**src/rtl/fetch_rom_arbiter.sv**
```systemverilog
// fetch_rom_arbiter
//   Lets core 0 and core 1 share one combinational, single-ported
//   instruction ROM. Each cycle at most one eligible fetch stage is granted.
//   When both cores are eligible, the grant goes to the core that did not
//   win the last grant. The ROM address follows the winner's PC in the same
//   cycle. The fetched word is registered back to that core, so it arrives
//   with one cycle of latency. The losing core sees a stall. Halts are sticky
//   per core, and cycles with contention are counted in a saturating counter.
//
// Ports
//   clk, reset                     clock; synchronous active-high reset
//   req_k, pc_k                    fetch request and fetch address of core k
//   hlt_k                          core k reached halt (sticky until reset)
//   flush_k                        cancels core k's fetch and its returning word
//   rom_addr / rom_rd_data         shared ROM address out / read data in
//   instr_k, instr_valid_k         registered word and its one-cycle valid
//   stall_fetch_k                  core k eligible but not granted
//   last_grant                     core that won the most recent grant
//   conflict_cnt                   saturating count of cycles with both cores eligible
module fetch_rom_arbiter #(
  parameter int ADDR_W = 32,
  parameter int DATA_W = 32,
  parameter int CNT_W  = 16
) (
  input  logic              clk,
  input  logic              reset,
  input  logic              req_0,
  input  logic [ADDR_W-1:0] pc_0,
  input  logic              hlt_0,
  input  logic              flush_0,
  input  logic              req_1,
  input  logic [ADDR_W-1:0] pc_1,
  input  logic              hlt_1,
  input  logic              flush_1,
  output logic [ADDR_W-1:0] rom_addr,
  input  logic [DATA_W-1:0] rom_rd_data,
  output logic [DATA_W-1:0] instr_0,
  output logic              instr_valid_0,
  output logic              stall_fetch_0,
  output logic [DATA_W-1:0] instr_1,
  output logic              instr_valid_1,
  output logic              stall_fetch_1,
  output logic              last_grant,
  output logic [CNT_W-1:0]  conflict_cnt
);

  // The halt state is simply a view of the two sticky per-core flags.
  typedef enum logic [1:0] {
    RUN       = 2'b00,
    HALT0     = 2'b01,
    HALT1     = 2'b10,
    HALT_BOTH = 2'b11
  } halt_state_t;

  logic        halted_0, halted_1;
  halt_state_t halt_state;
  logic        eligible_0, eligible_1;
  logic        grant_0, grant_1;
  logic        valid_q_0, valid_q_1;

  assign halt_state = halt_state_t'({halted_1, halted_0});

  // hlt_k and flush_k block a grant in the same cycle they are raised.
  assign eligible_0 = req_0 & ~halted_0 & ~hlt_0 & ~flush_0;
  assign eligible_1 = req_1 & ~halted_1 & ~hlt_1 & ~flush_1;

  // Round-robin: if both cores are eligible, the core that did not win
  // last time takes the grant.
  assign grant_0 = eligible_0 & (~eligible_1 | last_grant);
  assign grant_1 = eligible_1 & (~eligible_0 | ~last_grant);

  // A core never stalls during reset.
  assign stall_fetch_0 = ~reset & eligible_0 & ~grant_0;
  assign stall_fetch_1 = ~reset & eligible_1 & ~grant_1;

  // A flush that arrives in the return cycle hides the word from decode
  // right away. The register itself is cleared at the next edge.
  assign instr_valid_0 = valid_q_0 & ~flush_0;
  assign instr_valid_1 = valid_q_1 & ~flush_1;

  always_comb begin
    // NOTE: assign the default first so that no path leaves rom_addr
    // unassigned, which would otherwise infer a latch.
    rom_addr = '0;
    if (halt_state != HALT_BOTH) begin
      if (grant_0)      rom_addr = pc_0;
      else if (grant_1) rom_addr = pc_1;
    end
  end

  always_ff @(posedge clk) begin
    if (reset) begin
      halted_0     <= 1'b0;
      halted_1     <= 1'b0;
      instr_0      <= '0;
      instr_1      <= '0;
      valid_q_0    <= 1'b0;
      valid_q_1    <= 1'b0;
      last_grant   <= 1'b1;  // core 0 wins the first conflict after reset
      conflict_cnt <= '0;
    end else begin
      // NOTE: use non-blocking assignments so that every register here
      // samples the values from before the edge, whatever the statement order.
      halted_0 <= halted_0 | hlt_0;
      halted_1 <= halted_1 | hlt_1;

      if (grant_0) begin
        instr_0   <= rom_rd_data;
        valid_q_0 <= 1'b1;
      end else begin
        valid_q_0 <= 1'b0;
        if (valid_q_0 && flush_0) instr_0 <= '0;
      end

      if (grant_1) begin
        instr_1   <= rom_rd_data;
        valid_q_1 <= 1'b1;
      end else begin
        valid_q_1 <= 1'b0;
        if (valid_q_1 && flush_1) instr_1 <= '0;
      end

      if (grant_0 || grant_1) last_grant <= grant_1;

      if (eligible_0 && eligible_1 && (conflict_cnt != {CNT_W{1'b1}}))
        conflict_cnt <= conflict_cnt + CNT_W'(1);
    end
  end

endmodule

```
**config.mk**
```make
export PLATFORM = ihp-sg13g2
export DESIGN_NAME = fetch_rom_arbiter
export DESIGN_NICKNAME = d
export VERILOG_FILES = /design/src/rtl/fetch_rom_arbiter.sv
export SDC_FILE = /design/constraint.sdc
export NUM_CORES = 1
export LEC_CHECK = 0
export BUFFER_PORTS_ARGS = -buffer_cell sg13g2_buf_2
export CORE_MARGIN = 30
export CORE_UTILIZATION = 40
export CTS_CLUSTER_SIZE = 4
export DETAILED_ROUTE_END_ITERATION = 16
export HOLD_SLACK_MARGIN = 0.12
export PLACE_DENSITY = 0.71
export SETUP_SLACK_MARGIN = 0.1
export SLEW_MARGIN = 15
export SYNTH_ARGS = -nofsm -noshare
export SYNTH_HDL_FRONTEND = slang
export SYNTH_SLANG_ARGS = --single-unit
export TNS_END_PERCENT = 1
```
**constraint.sdc**
```tcl
create_clock -name clk -period 1.4 [get_ports clk]
set_input_delay 0.14 -clock clk [delete_from_list [all_inputs] [get_ports clk]]
set_output_delay 0.14 -clock clk [all_outputs]
set_load 0.02 [all_outputs]
```
Word-level counts from Yosys, hierarchy flattened
Index checks and enable logic that the tools add are counted.

RAM bits: 0. Latch bits: 0. Logic and storage cells: 57. Memories: 0. Output and inout bits: 117. Bits in registers: 85. Bits in read-only memories: 0.

Reduce and logical (&&, ||, !) cells: 7. Order comparisons: 0. Equal/unequal tests: 2. Div/mod/pow operators: 0. Shift operators: 0. Multiply operators: 0. $add $sub $neg: 1. Bitwise operators: 30. Muxes and demuxes: 9.

Operators by type and width (number): 32-bit 2-to-1 mux (7); 16-bit by 1-bit adder with 16-bit output (second input constant) (1); 16-bit inequality test (second input constant) (1); 1-bit bitwise AND (14); 1-bit NOT (12); 1-bit logical AND (4); 1-bit OR (4); 2-bit nonzero test (2); 1-bit 2-to-1 mux (2); 2-bit inequality test (second input constant) (1); 1-bit logical OR (1).

Depth between registers and ports, before layout
Gate-level depths: netlist of run 1.

Depth in word-level cells: 10. Gate-level depth with buffers: 7.

Worst setup path after synthesis of run 1
No wires, ideal clock.

Path kind: register -> register. Start: register conflict_cnt[10]. End: register conflict_cnt[1]. Required time: 1.278 ns. Arrival time: 1.047 ns. Stages on the path, launching flop included: 6. Library setup time: 0.122 ns. Setup slack: 0.231 ns. Cell sequence: dfrbpq_1 -> nand4_1 -> nor4_2 -> a21oi_1 -> nand2_1 -> mux2_1.

Longest elaborated chain between the ends: 2.

RTL lines: from (decl) (RTL line 44) `output logic [CNT_W-1:0] conflict_cnt`; from (signal assigned) (RTL line 126) `conflict_cnt <= conflict_cnt + CNT_W'(1);`; 16-bit inequality test (RTL line 125) `if (eligible_0 && eligible_1 && (conflict_cnt != {CNT_W{1'b1}}))`; 1-bit logical AND (RTL line 125).

Every way passes these cells. A chain may end at the register's enable or synchronous reset.

Worst setup path after layout of run 1
Start: register halted_1. End: output port rom_addr[15].

Longest elaborated chain between the ends: 9.

RTL lines: from (decl) (RTL line 55) `logic halted_0, halted_1;`; from (signal assigned) (RTL line 105) `halted_1 <= halted_1 | hlt_1;`; 1-bit NOT (RTL line 65) `assign eligible_1 = req_1 & ~halted_1 & ~hlt_1 & ~flush_1;`; 1-bit bitwise AND (3 in series) (RTL line 65); 1-bit NOT (RTL line 69) `assign grant_0 = eligible_0 & (~eligible_1 | last_grant);`; 1-bit OR (RTL line 69); 1-bit bitwise AND (RTL line 69); 32-bit 2-to-1 mux (RTL line 86) `if (grant_0) rom_addr = pc_0;`; 32-bit 2-to-1 mux * (RTL line 85) `if (halt_state != HALT_BOTH) begin`; to (decl) (RTL line 35) `output logic [ADDR_W-1:0] rom_addr,`.

Every way passes the cells marked *; elsewhere a longest branch is shown, timed or not.

==> out/metrics.yaml, run 1 <==
timing:
  hold_viol: 0
  clock.fmax_ghz: 0.6869
  drv_fanout: 1
  tightest_slew_ns: 0.3247
  fin_crit_sh_pct: 104.0
  fin_skew_ns: 0.005564
  max-slew-margin-rel_pct: 87.05
  rsz0062_at_grt: "true"
  finalSetupViolations: 17
  maxSlewViolCount: 0
  fin_setup_tns_ns: -0.3819
  fin_crit_ns: 1.456
  setup_ws_ns: -0.05584
power_and_ir_drop:
  vdd_drop_max_v: 0.01540
  p_per_area_mw_per_mm2: 465.6
  leakage_nw: 462.8
  power.total_mw: 5.474
drt:
  remaining_drc_errors: 0
  drtIter0Drc: 299
  viasPerCell: 5.004
  routed_wl_mm: 24.05
  dr.pass1.iters: 7
  wl_per_cell_um: 28.94
  num_vias: 4158
  postRouteAntennaNets: 0
critical_path:
  cp_max_fo: 7
  crit_path_max_incr_delay_ns: 0.18
  path_depth: 8
  reg2reg_depth: 9
  crit_arrival_ns: 1.32
  reg2reg_slack_ns: 0.10
  cpMostUsedCell: "buf_8"
  reg2reg_from: "halted_0"
  worstPathCellList: "nor2_2 -> nand3_1 -> and2_2 -> buf_8 -> buf_8 -> a22oi_1 -> inv_1 -> buf_8"
  cp_num_buf_inv: 4
  required_ns: 1.26
  cp-end-kind: "output pin"
  start_kind: "register"
  timing.rr.end: "conflict_cnt[12]"
  slowest_stage: "dfrbpq_1"
  path_class: "reg2out"
  crit_family: "buffers and inverters"
placement:
  place.gp.congestion: 0.6413
  port-buffer-count: 220
  preCtsSetupSlack_ns: -0.01327
  hpwl_mm: 18.68
cts:
  htree_levels: 4
  cts_root_buf: "buf_4"
  cts_tree: "done"
  clkTransAtPathRegs_ns: 0.04
  clkSinkCount: 85
  worstSkewPairLatency_ns: 0.33
  numCtsBuffers: 17
  clock_path_buffers: 2
yosys:
  avgSynthCellArea_um2: 16.39
  seq_area_frac_synth_pct: 58.95
  yosys_register_bits: 85
  synth_cell_type_count: 27
  synth_warnings: 1
  synth_area_mm2: 0.007065
  syn_inst: 431
floorplan:
  start_util_pct: 40.31
  core_mm2: 0.01753
  io-pin-count: 221
  tapCellCount: 0
  placementRows: 35
  die-area_mm2: 0.03721
  die_h_um: 192.9
  die_w_um: 192.9
run_status:
  status: "complete, but fails checks"
  violations: "fanout limit, setup timing"
global_routing:
  gr-total-overflow: 0
  grtUsageTotal_pct: 8.371
  grt_pass1_vias: 4258
  grt_first_pass_wirelength_mm: 33.75
  antenna_found_initial: 0
  grt_max_degree: 17
worst_hold_path:
  hold_depth: 5
  worst_hold_path.endpoint: "halted_0"
  holdCritStartpoint: "hlt_0"
  hold_class: "in2reg"
flow_run:
  cap_violations: 0
final_layout:
  fin_nets: 926
  multi_input_area_mm2: 0.002362
  antenna_cells: 0
  regArea_mm2: 0.004168
  drive_above_1_share_pct: 35.50
  syn2layout_area_growth_pct: 66.41
  fillCellCount: 859
-- power by group --
part,total [mW],internal (mW),switching [mW]
clock,1.53,0.884,0.646
sequential,3.37,3.35,0.0188
combinational,0.576,0.303,0.273
-- synth_stat cells --
library cell	instances	share of area, %
a21oi_1	5	0.64
a221oi_1	2	0.41
a22oi_1	32	4.9
and2_1	6	0.77
and4_1	3	0.62
buf_1	15	1.5
buf_2	9	1.2
buf_4	1	0.21
dfrbpq_1	85	59
inv_1	73	5.6
mux2_1	3	0.77
nand2_1	71	7.3
nand2_2	1	0.15
nand2b_1	1	0.13
nand3_1	5	0.64
nand3b_1	1	0.18
nand4_1	2	0.31
nor2_1	15	1.5
nor2_2	2	0.31
nor2b_1	5	0.64
nor2b_2	2	0.36
nor3_1	7	0.90
nor4_1	7	1.1
nor4_2	1	0.31
o21ai_1	67	8.6
tiehi	1	0.10
xnor2_1	9	1.8
-- through the flow --
| step | utilization [%] | instance area, um^2 | hold slack [ns] | instances |
|---|---|---|---|---|
| global placement | 56.16 | 9843 | 0.2707 | 754 |
| CTS | 65.98 | 11570 | 0.1322 | 830 |
| finish | 67.08 | 11760 | 0.1544 | 831 |
| detailed placement | 56.16 | 9843 | 0.2767 | 754 |
| floorplan | - | 7675 | 0.2645 | 515 |
| global route | 67.08 | 11760 | 0.1559 | 831 |
-- worst register-to-register path, stage delays in order (launching register included) --
cell,delay (ns)
dfrbpq_1,0.18
nor2_2,0.07
buf_1,0.09
buf_1,0.07
nand4_1,0.14
buf_2,0.15
buf_1,0.14
nor4_2,0.19
xnor2_1,0.12
nor2_1,0.04
-- repair_timing --
item / in CTS / in global routing
setup endpoints to repair: 60 / 80
resized for setup: 60 / 34
cloned: 0 / 0
pin swaps: 29 / 26
setup buffers: 14 / 1
hold buffers: 34 / 0
endpoints found under the hold margin: 69 / 0
-- cell usage in the layout (no fill, tap or decap), drive strengths merged --
master         n
mux2           3
nor2b          7
dfrbpq        85
and2           6
o21ai         67
a21oi          5
and4           3
nand2         72
a22oi         32
nand2b         1
nor3           7
tiehi         85
inv           84
nand4          2
nand3b         1
nor4           8
nor2          17
buf          296
a221oi         2
xnor2          9
dlygate4sd3   34
nand3          5
-- layout make-up --
cell class / instances / share of cell area [%]
multi-input combinational: 247 / 20.09
sequential: 85 / 35.45
tie: 85 / 5.247
timing repair buffer: 313 / 31.88
inverter: 73 / 3.488
clock buffer: 17 / 3.333
clock inverter: 11 / 0.5093
-- flip-flops by register name, indices dropped and copies added (netlist names) --
name / count
conflict_cnt: 16
halted_0: 1
halted_1: 1
instr_0: 32
instr_1: 32
last_grant: 1
valid_q_0: 1
valid_q_1: 1
-- cell families (layout without fill, tap and decap cells) --
family	Yosys count	in the layout	share of synthesized area [%]
DFF	85	85	58.95
AOI/OAI and AO/OA	106	106	14.57
muxes	3	3	0.7705
other	1	85	0.1027
xor gates and xnor gates	9	9	1.849
and+or+nand+nor	129	129	15.23
buffers and inverters	98	414	8.527
-- routing by layer --
layer	share of wire (%)	track usage, %	vias up	routed length, um
Metal3	46	13.41	102	11170
Metal4	2.4	0.1327	0	567
Metal5	0	0	-	0
Metal1	-	-	2184	-
Metal2	51	20.75	1872	12310
-- worst max path at each step --
| stage | start | end | slack (ns) |
|---|---|---|---|
| after global routing | halted_0 | rom_addr[15] | -0.13 |
| after floorplan | conflict_cnt[10] | conflict_cnt[1] | 0.23 |
| after CTS | halted_1 | rom_addr[4] | -0.009 |
| after detailed placement | req_1 | instr_0[21] | -0.01 |
| after global placement | req_1 | instr_0[21] | 0.03 |
| final | halted_1 | rom_addr[15] | -0.06 |
(Power assumes the default switching activity.)
==> run 2, diff against run 1 <==
==> constraint.sdc (replaced) <==
create_clock -name clk -period 1.68 [get_ports clk]
set_input_delay 0.168 -clock clk [delete_from_list [all_inputs] [get_ports clk]]
set_output_delay 0.168 -clock clk [all_outputs]
set_load 0.02 [all_outputs]
==> run 2 against run 1 <==
Worst hold slack better by 0.052 ns. The flow finishes with violations (fanout limit). Via count shrank 2.9%. Largest cell class unchanged. First-iteration DRC count fell by 20%. Non-clock buffer count down 13. Clock-buffer cell count unchanged. Critical path type unchanged. Combinational power is 32% lower. Die area is the same. Register-to-register slack gained 0.16 ns.
==> out/metrics.yaml, run 2 (synthesized netlist as in run 1, its figures left out) <==
critical_path:
  required_ns: 1.51  # was 1.26 ns
  cp-end-kind: "output pin"  # unchanged
  start_kind: "register"  # unchanged
  reg2reg_slack_ns: 0.26  # was 0.10 ns
  crit_arrival_ns: 1.33  # was 1.32 ns
  cp_max_fo: 8  # was 7
  path_class: "reg2out"  # unchanged
drt:
  route.metal3.wl_mm: 10.85  # was 11.17 mm
  drtIter0Drc: 240  # was 299
  remaining_drc_errors: 0  # unchanged
  routed_wl_mm: 22.12  # was 24.05 mm
  num_vias: 4039  # was 4158
  viasPerCell: 4.938  # was 5.004
  wl_per_cell_um: 27.04  # was 28.94 um
  postRouteAntennaNets: 0  # unchanged
  wl_metal2_mm: 10.90  # was 12.31 mm
  metal4RoutedLength_um: 366  # was 567 um
  dr.pass1.iters: 4  # was 7
timing:
  fin_setup_tns_ns: 0  # was -0.3819 ns
  tightest_slew_ns: 0.2803  # was 0.3247 ns
  clock.fmax_ghz: 0.6669
  fin_crit_ns: 1.499
  whs_ns: 0.2067  # was 0.1544 ns
  fin_crit_sh_pct: 89.25
  fin_skew_ns: 0.004597  # was 0.005564 ns
  finalSetupViolations: 0  # was 17
  rsz0062_at_grt: "true"  # unchanged
  hold_viol: 0  # unchanged
  max-slew-margin-rel_pct: 88.82  # was 87.05%
  maxSlewViolCount: 0  # unchanged
  drv_fanout: 1  # unchanged
global_routing:
  grt_max_degree: 17  # unchanged
  grtUsageTotal_pct: 7.749  # was 8.371%
  grt_first_pass_wirelength_mm: 31.44  # was 33.75 mm
  grt_pass1_vias: 4106  # was 4258
  gr-total-overflow: 0  # unchanged
  antenna_found_initial: 0  # unchanged
placement:
  placedCellCount: 748  # was 754
  place.gp.congestion: 0.6467  # was 0.6413
  port-buffer-count: 220  # unchanged
  hpwl_mm: 18.63  # was 18.68 mm
  placed_cell_area_mm2: 0.009769  # was 0.009843 mm^2
floorplan:
  tapCellCount: 0  # unchanged
  die_w_um: 192.9  # unchanged
  core_mm2: 0.01753  # unchanged
  start_util_pct: 40.31  # unchanged
  die_h_um: 192.9  # unchanged
  die-area_mm2: 0.03721  # unchanged
  io-pin-count: 221  # unchanged
  placementRows: 35  # unchanged
cts:
  clkSinkCount: 85  # unchanged
  clkTransAtPathRegs_ns: 0.04  # about the same
  cts_root_buf: "buf_4"  # unchanged
  clock_path_buffers: 2  # unchanged
  htree_levels: 4  # unchanged
  cts_tree: "done"  # unchanged
  numCtsBuffers: 17  # unchanged
  worstSkewPairLatency_ns: 0.33  # about the same
final_layout:
  largest_registers: "instr_0 (32), instr_1 (32), conflict_cnt (16)"  # unchanged
  fin_util_pct: 61.98  # was 67.08%
  fin_nets: 913  # was 926
  final_cells: 818  # was 831
  fin_area_mm2: 0.01086  # was 0.01176 mm^2
  drive_above_1_share_pct: 31.78  # was 35.50%
  final_common_cell: "buf_2"  # unchanged
  syn2layout_area_growth_pct: 53.75  # was 66.41%
  final_cell_mix: "buf_2 (230), tiehi (85), inv_1 (84), dfrbpq_1 (84), nand2_1 (71)"  # was buf_2 (202), tiehi (85), dfrbpq_1 (83), inv_1 (77), nand2_1 (69)
  antenna_cells: 0  # unchanged
  fillCellCount: 938  # was 859
run_status:
  violations: "fanout limit"  # was fanout limit, setup timing
  status: "complete, but fails checks"  # unchanged
worst_hold_path:
  hold_class: "in2reg"  # unchanged
power_and_ir_drop:
  vdd_drop_max_v: 0.006270  # was 0.01540 V
  leakage_nw: 484.2  # was 462.8 nW
  p_per_area_mw_per_mm2: 411.8  # was 465.6 mW/mm^2
flow_run:
  cap_violations: 0  # unchanged
==> run 2: cell count changes in the layout (fill, tap and decap cells not counted), sizes merged <==
cell,delta
buf,-14
dlygate4sd3,+1
==> run 2: layout make-up <==
| class | instances | area (um^2) | area share, % |
|---|---|---|---|
| clock buffer | 17 | 391.9 | 3.608 |
| clock inverter | 11 | 59.88 | 0.5512 |
| inverter | 73 | 397.4 | 3.658 |
| multi-input combinational | 247 | 2297 | 21.15 |
| sequential | 85 | 4166 | 38.35 |
| tie | 85 | 616.9 | 5.679 |
| timing repair buffer | 300 | 2934 | 27.01 |
==> run 2: stage by stage <==
| step | worst slack (ns) | total power [mW] |
|---|---|---|
| floorplan | 0.5109 | 2.980 |
| global placement | 0.2555 | 3.158 |
| detailed placement | 0.2365 | 3.166 |
| CTS | 0.06140 | 4.495 |
| global route | 0.05899 | 4.608 |
| finish | 0.1806 | 4.473 |
==> run 2: layer usage <==
| layer | global-route usage (%) | vias up | share of wire, % |
|---|---|---|---|
| Metal3 | 13.13 | 57 | 49 |
| Metal5 | 0 | - | 0 |
| Metal2 | 18.40 | 1828 | 49 |
| Metal4 | 0 | 0 | 1.7 |
| Metal1 | - | 2154 | - |
==> run 2: worst paths after layout <==
kind / startpoint / to / cells after the start
max: halted_1 / rom_addr[4] / 8
max reg2reg: halted_1 / instr_0[31] / 8
min reg2reg: instr_1[17] / instr_1[17] / 2
min: hlt_1 / last_grant / 5
==> run 2: report_power, final <==
group / internal, mW / switching, mW
Sequential: 2.79 / 0.0146
Clock: 0.737 / 0.542
Combinational: 0.183 / 0.207
Total: 3.71 / 0.763
==> run 2: critical path, stage by stage, from the launching register on <==
cell,delay [ns]
dfrbpq_1,0.18
nor2_2,0.09
and2_2,0.13
and2_2,0.16
buf_4,0.13
buf_2,0.10
a22oi_1,0.08
inv_1,0.04
buf_2,0.10
==> run 2: repair_timing <==
| action | 4_1_cts | 5_1_grt |
|---|---|---|
| hold buffers | 35 | 0 |
| pin swaps | 0 | 3 |
| resized for setup | 2 | 7 |
| setup buffers | 0 | 7 |
| hold endpoints to repair | 66 | 0 |
| setup endpoints to repair | 12 | 29 |
==> run 3, diff against run 2 <==
--- a/config.mk
+++ b/config.mk
@@ -5,7 +5,7 @@
 export SDC_FILE = /design/constraint.sdc
 export NUM_CORES = 1
 export LEC_CHECK = 0
-export BUFFER_PORTS_ARGS = -buffer_cell sg13g2_buf_2
+export BUFFER_PORTS_ARGS = -buffer_cell sg13g2_buf_4
 export CORE_MARGIN = 30
 export CORE_UTILIZATION = 40
 export CTS_CLUSTER_SIZE = 4
==> run 3 against run 2 <==
The run still ends with fanout limit unresolved. Clock power is essentially flat. Global-route usage grew 0.22 points. Utilization rose by 7.5 points. Final area grew 12%. Clock-buffer cell count stayed put. Clock skew is 0.00084 ns lower. Critical path depth stayed put. Fmax down 2.7%. Sequential cell count unchanged. Sequential power barely moved. Register-to-register slack gained 0.03 ns. Combinational power up 25%. Critical endpoint is now rom_addr[0]. Largest cell class is now non-clock buffers. Highest routed layer is now Metal5.
==> out/metrics.yaml, run 3 (synthesized netlist as in run 1, its figures left out) <==
floorplan:
  core_mm2: 0.01753  # unchanged
  die-area_mm2: 0.03721  # unchanged
  placementRows: 35  # unchanged
  io-pin-count: 221  # unchanged
  start_util_pct: 40.31  # unchanged
  die_w_um: 192.9  # unchanged
  die_h_um: 192.9  # unchanged
  tapCellCount: 0  # unchanged
drt:
  wl_metal2_mm: 11.54  # was 10.90 mm
  routed_wl_mm: 23.26  # was 22.12 mm
  num_vias: 4117  # was 4039
  metal4RoutedLength_um: 299  # was 366 um
  dr.pass1.iters: 4  # unchanged
  wl_per_cell_um: 28.23  # was 27.04 um
  drtIter0Drc: 159  # was 240
  remaining_drc_errors: 0  # unchanged
  route.metal3.wl_mm: 11.41  # was 10.85 mm
  viasPerCell: 4.996  # was 4.938
  postRouteAntennaNets: 0  # unchanged
global_routing:
  grtUsageTotal_pct: 7.969  # was 7.749%
  gr-total-overflow: 0  # unchanged
  grt_max_degree: 17  # unchanged
  antenna_found_initial: 0  # unchanged
  grt_pass1_vias: 4119  # was 4106
  grt_first_pass_wirelength_mm: 32.09  # was 31.44 mm
critical_path:
  reg2reg_slack_ns: 0.29  # was 0.26 ns
  crit_arrival_ns: 1.37  # was 1.33 ns
  cp-end-kind: "output pin"  # unchanged
  timing.rr.end: "instr_0[11]"  # was instr_0[31]
  crit_family: "simple AND/OR/NAND/NOR gates"  # unchanged
  cp_num_buf_inv: 4  # unchanged
  reg2reg_depth: 8  # unchanged
  critPathLaunch: "halted_0"  # was halted_1
  cp_max_fo: 8  # unchanged
  path_class: "reg2out"  # unchanged
  crit_path_max_incr_delay_ns: 0.18  # about the same
  start_kind: "register"  # unchanged
  path_depth: 8  # unchanged
  worstPathCellList: "nor2_2 -> nand3_1 -> and2_2 -> buf_1 -> buf_2 -> a22oi_1 -> inv_1 -> buf_4"  # was nor2_2 -> and2_2 -> and2_2 -> buf_4 -> buf_2 -> a22oi_1 -> inv_1 -> buf_2
  slowest_stage: "dfrbpq_1"  # unchanged
  reg2reg_from: "last_grant"  # was halted_1
  required_ns: 1.51  # about the same
final_layout:
  fin_nets: 919  # was 913
  syn2layout_area_growth_pct: 72.24  # was 53.75%
  antenna_cells: 0  # unchanged
  drive_above_1_share_pct: 31.31  # was 31.78%
  final_cells: 824  # was 818
  largest_registers: "instr_0 (32), instr_1 (32), conflict_cnt (16)"  # unchanged
  fin_area_mm2: 0.01217  # was 0.01086 mm^2
  final_common_cell: "buf_4"  # was buf_2
  final_cell_mix: "buf_4 (222), dfrbpq_1 (85), tiehi (85), inv_1 (83), nand2_1 (71)"  # was buf_2 (230), tiehi (85), inv_1 (84), dfrbpq_1 (84), nand2_1 (71)
timing:
  fin_skew_ns: 0.003760  # was 0.004597 ns
  hold_viol: 0  # unchanged
  maxSlewViolCount: 0  # unchanged
  max-slew-margin-rel_pct: 87.27  # was 88.82%
  tightest_slew_ns: 0.3192  # was 0.2803 ns
  whs_ns: 0.2219  # was 0.2067 ns
  finalSetupViolations: 0  # unchanged
  rsz0062_at_grt: "true"  # unchanged
  fin_setup_tns_ns: 0  # unchanged
  drv_fanout: 1  # unchanged
  fin_crit_ns: 1.541  # was 1.499 ns
  clock.fmax_ghz: 0.6489  # was 0.6669 GHz
  fin_crit_sh_pct: 91.73  # was 89.25%
power_and_ir_drop:
  p_per_area_mw_per_mm2: 374.8  # was 411.8 mW/mm^2
  vdd_drop_max_v: 0.004181  # was 0.006270 V
  leakage_nw: 447.2  # was 484.2 nW
worst_hold_path:
  hold_depth: 5  # unchanged
  worst_hold_path.endpoint: "last_grant"  # unchanged
  hold_class: "in2reg"  # unchanged
  holdCritStartpoint: "hlt_1"  # unchanged
cts:
  cts_root_buf: "buf_4"  # unchanged
  worstSkewPairLatency_ns: 0.33  # about the same
  numCtsBuffers: 17  # unchanged
  htree_levels: 4  # unchanged
  clkSinkCount: 85  # unchanged
  clkTransAtPathRegs_ns: 0.04  # about the same
  clock_path_buffers: 2  # unchanged
  cts_tree: "done"  # unchanged
placement:
  placedCellCount: 747  # was 748
  hpwl_mm: 19.44  # was 18.63 mm
  place.gp.congestion: 0.6246  # was 0.6467
  port-buffer-count: 220  # unchanged
  placed_cell_area_mm2: 0.01096  # was 0.009769 mm^2
run_status:
  status: "complete, but fails checks"  # unchanged
  violations: "fanout limit"  # unchanged
flow_run:
  cap_violations: 0  # unchanged
## run 3: cell types whose count changed in the layout (fill, tap and decap cells not counted), sizes merged
| cell | before | now |
|---|---|---|
| buf | 282 | 288 |
## run 3: power by group
group	switching [mW]	total [mW]	internal (mW)
clock network	0.532	1.27	0.736
registers	0.0167	2.81	2.79
logic	0.214	0.485	0.271
total	0.762	4.56	3.80
## run 3: per-stage QoR
step                setup slack, ns  utilization (%)  total power [mW]
floorplan                    0.5109                -             2.980
global placement             0.2558            62.56             3.244
detailed placement           0.2008            62.56             3.252
CTS                         0.05904            68.48             4.576
global route                0.03946            69.43             4.699
finish                       0.1389            69.43             4.561
## run 3: worst max-delay path by stage
stage | end
after global routing | rom_addr[0]
after CTS | rom_addr[17]
after floorplan | conflict_cnt[1]
final | rom_addr[0]
after global placement | instr_0[5]
after detailed placement | rom_addr[17]
## run 3: layout make-up
| class | count | area (um^2) |
|---|---|---|
| fill | 815 | 5358 |
| inverter | 73 | 399.2 |
| sequential | 85 | 4164 |
| multi-input combinational | 247 | 2295 |
| timing repair buffer | 306 | 4242 |
| clock buffer | 17 | 391.9 |
| clock inverter | 11 | 59.88 |
| tie | 85 | 616.9 |
## run 3: metal layers
layer	GRT usage [%]	part of all wire, %
Metal5	0	0.082
Metal4	0	1.3
Metal3	13.81	49
Metal2	18.53	50
## run 3: timing repair
item	4_1_cts	5_1_grt
gates resized for setup	6	9
setup endpoints to repair	16	18
cloned	0	0
hold buffers	35	0
setup buffers	0	14
pin swaps	1	6
endpoints found under the hold margin	68	0
## run 3: worst register-to-register path, stage by stage, from the launching register on
cell and delay, ns:
dfrbpq_1 0.22, inv_1 0.06, nand3_1 0.10, buf_1 0.10, a221oi_1 0.23, buf_2 0.22, buf_1 0.19, nand2_1 0.10
o21ai_1 0.05
